--- config.mk ---
export PLATFORM = ihp-sg13g2
export DESIGN_NAME = eq_biquad_scheduler
export DESIGN_NICKNAME = d
export VERILOG_FILES = /design/src/rtl/eq_biquad_scheduler.sv
export SDC_FILE = /design/constraint.sdc
export NUM_CORES = 2
export LEC_CHECK = 0
export BUFFER_PORTS_ARGS = -buffer_cell sg13g2_buf_2
export CORE_MARGIN = 17
export CORE_UTILIZATION = 60
export CTS_BUF_LIST = sg13g2_buf_4 sg13g2_buf_8
export CTS_CLUSTER_SIZE = 5
export DETAILED_ROUTE_END_ITERATION = 8
export PLACE_DENSITY_LB_ADDON = 0.12
export SYNTH_ARGS = -nofsm -noshare
export SYNTH_HDL_FRONTEND = slang
export SYNTH_SLANG_ARGS = --single-unit
export TNS_END_PERCENT = 20
--- constraint.sdc ---
create_clock -name i_clk -period 11.4 [get_ports i_clk]
set_clock_uncertainty 0.15 [all_clocks]
set_input_delay 0.57 -clock i_clk [delete_from_list [all_inputs] [get_ports i_clk]]
set_output_delay 0.57 -clock i_clk [all_outputs]
set_load 0.02 [all_outputs]
--- src/rtl/eq_biquad_scheduler.sv ---
// Two cascaded biquad shelves (bass then treble) time-shared on one
// 32x16 signed multiplier and a 52-bit accumulator. Each accepted sample
// runs 5 MAC steps plus a rounding/saturating FINAL step per stage.
//
// state  | meaning
// IDLE   | waiting for i_valid; accepts sample and latches coefficients
// MAC    | one product per cycle into acc, steps 0..4 of current stage
// FINAL  | round, saturate, update stage history, advance stage or emit
// BYPASS | emit the latched sample unfiltered and clear all history
module eq_biquad_scheduler #(
  parameter int DATA_W = 16,
  parameter int COEF_W = 32,
  parameter int FRAC   = 28
) (
  input  logic                       i_clk,
  input  logic                       i_rst,
  input  logic                       i_valid,
  input  logic                       i_enable,
  input  logic signed [DATA_W-1:0]   i_data,
  input  logic        [5*COEF_W-1:0] i_coef_s0,
  input  logic        [5*COEF_W-1:0] i_coef_s1,
  output logic signed [DATA_W-1:0]   o_data,
  output logic                       o_valid,
  output logic                       o_busy,
  output logic                       o_overrun
);

  localparam int ACC_W  = 52;
  localparam int PROD_W = COEF_W + DATA_W;

  localparam logic signed [ACC_W-1:0] RND =
    {{(ACC_W-FRAC){1'b0}}, 1'b1, {(FRAC-1){1'b0}}};
  localparam logic signed [ACC_W-1:0] SAT_MAX =
    {{(ACC_W-DATA_W+1){1'b0}}, {(DATA_W-1){1'b1}}};
  localparam logic signed [ACC_W-1:0] SAT_MIN =
    {{(ACC_W-DATA_W+1){1'b1}}, {(DATA_W-1){1'b0}}};

  typedef enum logic [1:0] {
    S_IDLE   = 2'd0,
    S_MAC    = 2'd1,
    S_FINAL  = 2'd2,
    S_BYPASS = 2'd3
  } state_t;

  state_t state_q, state_d;

  logic        [2:0]          step_q;
  logic                       stage_q;
  logic signed [ACC_W-1:0]    acc_q;
  logic signed [DATA_W-1:0]   x_cur_q;
  logic        [5*COEF_W-1:0] coef_q [2];
  logic signed [DATA_W-1:0]   x1_q [2];
  logic signed [DATA_W-1:0]   x2_q [2];
  logic signed [DATA_W-1:0]   y1_q [2];
  logic signed [DATA_W-1:0]   y2_q [2];

  logic                       accept;
  logic        [5*COEF_W-1:0] coef_set;
  logic signed [COEF_W-1:0]   coef_sel;
  logic signed [DATA_W-1:0]   opnd_sel;
  logic signed [PROD_W-1:0]   prod;
  logic signed [ACC_W-1:0]    prod_ext;
  logic signed [ACC_W-1:0]    acc_rnd;
  logic signed [ACC_W-1:0]    acc_shr;
  logic signed [DATA_W-1:0]   result;

  // The o_valid cycle still counts as busy, so a strobe there is dropped.
  assign o_busy = (state_q != S_IDLE) || o_valid;
  assign accept = i_valid && (state_q == S_IDLE) && !o_valid;

  // Select coefficient and operand for the current MAC step.
  always_comb begin
    coef_set = coef_q[stage_q];
    coef_sel = '0;
    opnd_sel = '0;
    case (step_q)
      3'd0: begin
        coef_sel = coef_set[4*COEF_W +: COEF_W];
        opnd_sel = x_cur_q;
      end
      3'd1: begin
        coef_sel = coef_set[3*COEF_W +: COEF_W];
        opnd_sel = x1_q[stage_q];
      end
      3'd2: begin
        coef_sel = coef_set[2*COEF_W +: COEF_W];
        opnd_sel = x2_q[stage_q];
      end
      3'd3: begin
        coef_sel = coef_set[1*COEF_W +: COEF_W];
        opnd_sel = y1_q[stage_q];
      end
      default: begin
        coef_sel = coef_set[0 +: COEF_W];
        opnd_sel = y2_q[stage_q];
      end
    endcase
  end

  // Shared multiplier, then round-half-up and saturate the accumulator.
  always_comb begin
    prod     = coef_sel * opnd_sel;
    prod_ext = {{(ACC_W-PROD_W){prod[PROD_W-1]}}, prod};
    acc_rnd  = acc_q + RND;
    acc_shr  = acc_rnd >>> FRAC;
    if (acc_shr > SAT_MAX) begin
      result = SAT_MAX[DATA_W-1:0];
    end else if (acc_shr < SAT_MIN) begin
      result = SAT_MIN[DATA_W-1:0];
    end else begin
      result = acc_shr[DATA_W-1:0];
    end
  end

  // Next-state logic.
  always_comb begin
    state_d = state_q;
    case (state_q)
      S_IDLE: begin
        if (accept) begin
          state_d = i_enable ? S_MAC : S_BYPASS;
        end
      end
      S_MAC: begin
        if (step_q == 3'd4) begin
          state_d = S_FINAL;
        end
      end
      S_FINAL: begin
        state_d = stage_q ? S_IDLE : S_MAC;
      end
      S_BYPASS: begin
        state_d = S_IDLE;
      end
      default: begin
        state_d = S_IDLE;
      end
    endcase
  end

  // State register.
  always_ff @(posedge i_clk or posedge i_rst) begin
    if (i_rst) begin
      state_q <= S_IDLE;
    end else begin
      state_q <= state_d;
    end
  end

  // Datapath: sample/coef latch, accumulator, histories and outputs.
  always_ff @(posedge i_clk or posedge i_rst) begin
    if (i_rst) begin
      step_q    <= '0;
      stage_q   <= 1'b0;
      acc_q     <= '0;
      x_cur_q   <= '0;
      o_data    <= '0;
      o_valid   <= 1'b0;
      o_overrun <= 1'b0;
      for (int s = 0; s < 2; s++) begin
        coef_q[s] <= '0;
        x1_q[s]   <= '0;
        x2_q[s]   <= '0;
        y1_q[s]   <= '0;
        y2_q[s]   <= '0;
      end
    end else begin
      o_valid <= 1'b0;
      if (i_valid && o_busy) begin
        o_overrun <= 1'b1;
      end
      case (state_q)
        S_IDLE: begin
          if (accept) begin
            x_cur_q   <= i_data;
            coef_q[0] <= i_coef_s0;
            coef_q[1] <= i_coef_s1;
            stage_q   <= 1'b0;
            step_q    <= '0;
          end
        end
        S_MAC: begin
          // b1/b2 terms are subtracted here rather than negating coefficients.
          case (step_q)
            3'd0:         acc_q <= prod_ext;
            3'd1, 3'd2:   acc_q <= acc_q + prod_ext;
            default:      acc_q <= acc_q - prod_ext;
          endcase
          step_q <= (step_q == 3'd4) ? 3'd0 : step_q + 3'd1;
        end
        S_FINAL: begin
          x2_q[stage_q] <= x1_q[stage_q];
          x1_q[stage_q] <= x_cur_q;
          y2_q[stage_q] <= y1_q[stage_q];
          y1_q[stage_q] <= result;
          step_q        <= '0;
          if (!stage_q) begin
            x_cur_q <= result;
            stage_q <= 1'b1;
          end else begin
            o_data  <= result;
            o_valid <= 1'b1;
            stage_q <= 1'b0;
          end
        end
        S_BYPASS: begin
          o_data  <= x_cur_q;
          o_valid <= 1'b1;
          for (int s = 0; s < 2; s++) begin
            x1_q[s] <= '0;
            x2_q[s] <= '0;
            y1_q[s] <= '0;
            y2_q[s] <= '0;
          end
        end
        default: begin
        end
      endcase
    end
  end

endmodule

Word level (Yosys, flattened, before mapping)
Index checks and enable logic that the tools add are counted.
{ "op_classes": {"mux": 48, "order_cmp": 4, "n_reduce_logical": 19, "add_sub_neg": 4, "n_mul": 1, "eq_ne": 11, "bitwise_logic": 1} }
{ "op_table": {"columns": ["operator", "count"], "rows": [
  ["$mux 160", 3],
  ["$mux 16", 18],
  ["$pmux 32 s2", 4],
  ["$bwmux 32", 4],
  ["$pmux 32 s4", 1],
  ["$pmux 52 s2", 1],
  ["$pmux 16 s2", 2],
  ["$pmux 16 s4", 1],
  ["$add 52x29->52 const B", 1],
  ["$add 52x48->52", 1],
  ["$sub 52x48->52", 1],
  ["$mul 32x16->48", 1],
  ["$gt 24x16->1 const B", 1],
  ["$lt 24x16->1 const B", 1],
  ["$demux 16 s1", 1],
  ["$reduce_and 2->1", 5],
  ["$pmux 3 s3", 1],
  ["$ne 2x2->1 const B", 4],
  ["$pmux 2 s4", 1],
  ["$eq 3x2->1 const B", 2],
  ["$mux 2", 3],
  ["$mux 3", 2],
  ["$reduce_bool 2->1", 3],
  ["$eq 2x2->1 const B", 2],
  ["17 further kinds", 24]
]} }
{ "word_totals": {"elab_cells": 106, "in_bits": 340, "register_bits": 540, "out_inout_bits": 19} }

Longest topological paths before layout
{ "depth": {"depth_word": 8, "mapped_depth": 76, "mapped_depth_nobuf": 53} }

Least setup slack after synthesis
No wires, ideal clock.
{ "synth_path": {"path_type": "register to register", "startpoint": "register step_q[0]", "endpoint": "register acc_q[51]", "period_less_slack_ps": 7973, "t_arrival_ps": 7687, "path_stages_with_launch": 77, "setup_time_ps": 135, "n_path_buf": 23, "setup_slack_ps": 3427, "required_ps": 11115, "path_cell_list": "dfrbpq_1 > buf_16 > nor2b_1 > buf_8 > buf_8 > nand3_1 > a22oi_1 > buf_4 > or2_1 > buf_4 > buf_8 > nand4_1 > a21o_1 > o21ai_1 > buf_2 > nand3_1 > buf_8 > nand3_1 > [... 41 more ...] > nand3_1 > a21o_1 > a221oi_1 > buf_2 > o21ai_1 > a22oi_1 > buf_4 > nor3_2 > o21ai_1 > a21oi_2 > nor3_1 > nand2_1 > a22oi_1 > o21ai_1 > buf_4 > mux2_2 > and4_1 > nor4_2"} }
{ "synth_between": {"elab_chain_cells": 5, "word_cells_on_any_way": 11, "cone_classes": "add/sub: 2; mul: 1; eq/ne: 3; mux: 3; reduce/logical: 2"} }
{ "synth_lines": {"columns": ["item", "line_no", "rtl"], "rows": [
  ["from (decl)", "47", "logic [2:0] step_q;"],
  ["from (signal assigned)", "189", "step_q <= (step_q == 3'd4) ? 3'd0 : step_q + 3'd1;"],
  ["$eq 3x2->1 (tied with other cells)", "76", "case (step_q)"],
  ["$pmux 32 s4 / $pmux 16 s4 (equally long branches)", "76", null],
  ["$mul 32x16->48", "102", "prod = coef_sel * opnd_sel;"],
  ["$sub 52x48->52 / $add 52x48->52 (equally long branches)", "187, 186", null],
  ["$pmux 52 s2 *", "184", "case (step_q)"],
  ["to (signal assigned)", "185", "3'd0: acc_q <= prod_ext;"],
  ["to (signal assigned)", "186", "3'd1, 3'd2: acc_q <= acc_q + prod_ext;"],
  ["to (signal assigned)", "187", "default: acc_q <= acc_q - prod_ext;"],
  ["to (decl)", "49", "logic signed [ACC_W-1:0] acc_q;"]
]} }
Every way passes the cells marked *; elsewhere a longest branch is shown, timed or not.
A chain may end at the register's enable or synchronous reset.

Worst setup path after layout
{ "layout_path": {"startpoint": "register step_q[2]", "endpoint": "register acc_q[51]"} }
The elaborated chain is that of the path after synthesis.

==> reports/qor.csv <==
stage,metric,value,unit
cells_and_area,nNetsFinal,8419,
die,design.die.area,206000,µm²
global_routing,grt_max_degree,17,
status,status,finished with violations,
route,drt_pass1_iterations,5,
global_routing,grt_antenna_before_repair,0,
cts,root_buffer,buf_8,
die,fp.dieW,454,µm
cts,clockBufferDepth,3,
yosys,syn_area,106000,µm²
route,wl_metal4,18000,µm
route,wl_metal3,118000,µm
timing,relSlewSlack,64.9,%
route,drt-metal2-wl,115000,µm
cells_and_area,final_cell_mix,"817 x nand2_1, 751 x xnor2_1, 713 x nor2_1",
cts,cts_hold_buf,0,
timing,min_period,10.60,ns
setup_path,max_stage_delay,0.38,ns
setup_path,crit_fanout,8,
cells_and_area,fill_cells,9445,
route,vias_per_cell,6.83,
place,post-place-ws,0.728,ns
setup_path,startpoint_type,flip-flop,
die,start_util,60.6,%
timing,layout_setup_ws,0.804,ns
die,die_h,454,µm
route,post_drt_wl_per_cell,31.2,µm
setup_path,worstPathRequired,11.53,ns
cells_and_area,layout_commonest_cell,nand2_1,
route,drc,0,
cts,ctsResizeCount,0,
route,final_antenna_net_count,0,
yosys,synth_seq_area_share,25.0,%
yosys,ys_ff_latch,540,
status,violations,fanout limit,
timing,setup_violations,0,
place,gp_congestion,0.624,
timing,final.period_utilization,92.9,%
yosys,yosys_warnings,1,
setup_path,crit_path_end_kind,flip-flop,
cells_and_area,drive_gt1_share,7.34,%
cts,cts.clk_slew.worst_paths,0.03,ns
cts,cts.sinks,540,
place,dp_hpwl,210000,µm
timing,max_freq,94.4,MHz
route,vias,55200,
setup_path,crit_arrival,10.72,ns
place,port_buffers,358,
die,std_cell_rows,110,
global_routing,grt_first_pass_wirelength,377000,µm
cts,postCtsSetupBuffers,0,
timing,setup_tns,0,ns
global_routing,grt_use_total,15.3,%
timing,finalHoldViolCount,0,
yosys,avgSynthCellArea,13.3,µm²
timing,drv_fanout,1,
setup_path,crit_slowest_cell,a221oi_1,
global_routing,grt_pass1_vias,53500,
cells_and_area,area_growth,-0.203,%
die,nWellTaps,0,
global_routing,grt.overflow.total,0,
flow_run,drv_cap,0,
cells_and_area,n_antenna_cell,0,
timing,rsz0062_at_grt,no,
route,drtIter0Drc,3905,
yosys,ys_types,43,
timing,final_max_slew_viol_count,0,
cts,cts_max_level,4,
die,io_pins,359,
yosys,syn_nets,8311,
timing,worst_pin_slew,0.880,ns
setup_path,cpMostUsedCell,o21ai_1,
yosys,syn_inst,7971,
cts,insertion_delay,0.42,ns
cts,cts-buffers-inserted,126,
cts,cts_tree,built,
hold_path,hold_class,reg2reg,
die,core-area,174000,µm²
route,wl,252000,µm
yosys,synth-main-ff-cell,dfrbpq_1,
setup_path,path_class,reg2reg,
==> synthesized netlist by cell type (3+ instances only) <==
master	count	area share, %
a21o_1	206	2.5
a21oi_1	484	4.2
a21oi_2	30	0.41
a221oi_1	174	2.4
a22oi_1	342	3.5
and2_1	154	1.3
and3_1	43	0.52
and3_2	3	0.036
and4_1	18	0.25
buf_1	517	3.5
buf_16	23	0.99
buf_2	244	2.1
buf_4	137	1.9
buf_8	92	2.1
dfrbpq_1	540	25
inv_1	299	1.5
inv_2	5	0.034
mux2_1	452	7.8
mux4_1	18	0.65
nand2_1	817	5.6
nand2_2	12	0.12
nand2b_1	153	1.3
nand3_1	192	1.6
nand3b_1	39	0.47
nand4_1	83	0.85
nor2_1	713	4.9
nor2_2	8	0.082
nor2b_1	140	1.2
nor2b_2	6	0.072
nor3_1	109	0.94
nor3_2	17	0.26
nor4_1	23	0.24
nor4_2	10	0.21
o21ai_1	687	5.9
or2_1	103	0.88
or3_1	49	0.59
or4_1	6	0.082
xnor2_1	751	10
xor2_1	266	3.7
==> cell type report <==
cell class              instances  area [µm²]  area share, %
multi-input cells            6113       66500           63.0
clock buffers                 130        3070           2.91
inverters                     305        1670           1.59
flip-flops and latches        540       26500           25.1
clock inverters                 2        10.9         0.0103
repair buffers                993        7880           7.46
==> metal layers <==
| layer | GRT usage [%] | share of wire (%) |
|---|---|---|
| Metal2 | 34.4 | 46 |
| Metal4 | 1.06 | 7.1 |
| Metal3 | 26.3 | 47 |
| Metal5 | 0.127 | 0.55 |
==> flip-flops by register name (all words and copies together), names as in the netlist <==
register / count
coef_q: 320
x1_q: 32
step_q: 3
stage_q: 1
state_q: 2
o_valid: 1
o_data: 16
y1_q: 32
o_overrun: 1
acc_q: 52
x2_q: 32
y2_q: 32
x_cur_q: 16
==> worst max-delay path, delay by kind of cell, from the launching register on <==
family	cells	cell delay [ns]
AOI/OAI and AO/OA	30	5.28
xor gates and xnor gates	4	0.77
buffers and inverters	8	1.41
DFF	1	0.28
muxes	1	0.20
and+or+nand+nor	18	2.37
==> cell families (layout without fill, tap and decap cells) <==
kind of cell / count (synthesis) / count (layout) / synth area share [%]
buf+inv: 1318 / 1430 / 12.1
simple gates: 2701 / 2701 / 21.6
mux: 472 / 472 / 8.44
xor+xnor: 1017 / 1017 / 14.0
compound gates: 1923 / 1923 / 18.8
flops: 540 / 540 / 25.0
==> metrics by stage <==
stage / area (µm²) / std cells / hold WS [ns] / util, %
6_report: 106000 / 8083 / 0.143 / 60.5
5_1_grt: 106000 / 8083 / 0.0384 / 60.5
4_1_cts: 106000 / 8080 / 0.0405 / 60.5
3_5_place_dp: 102000 / 7948 / 0.127 / 58.7
3_3_place_gp: 102000 / 7948 / 0.124 / 58.7
2_1_floorplan: 106000 / 7971 / 0.122 / -
==> path summary, 6_finish.rpt <==
path                            from  slack (ns)     endpoint  cells past startpoint
hold / removal             o_overrun        0.14    o_overrun                      1
max in group asynchronous      i_rst        8.36   coef_q[35]                     12
hold reg to reg            o_overrun        0.14    o_overrun                      1
setup reg to reg           step_q[2]        0.80    acc_q[51]                     61
setup / recovery           step_q[2]        0.80    acc_q[51]                     61
min in group asynchronous      i_rst        0.28  coef_q[217]                      2
Power is left out: the tool's default activity adds up to more than one toggle a clock period on the data nets, which glitch-free logic cannot reach.
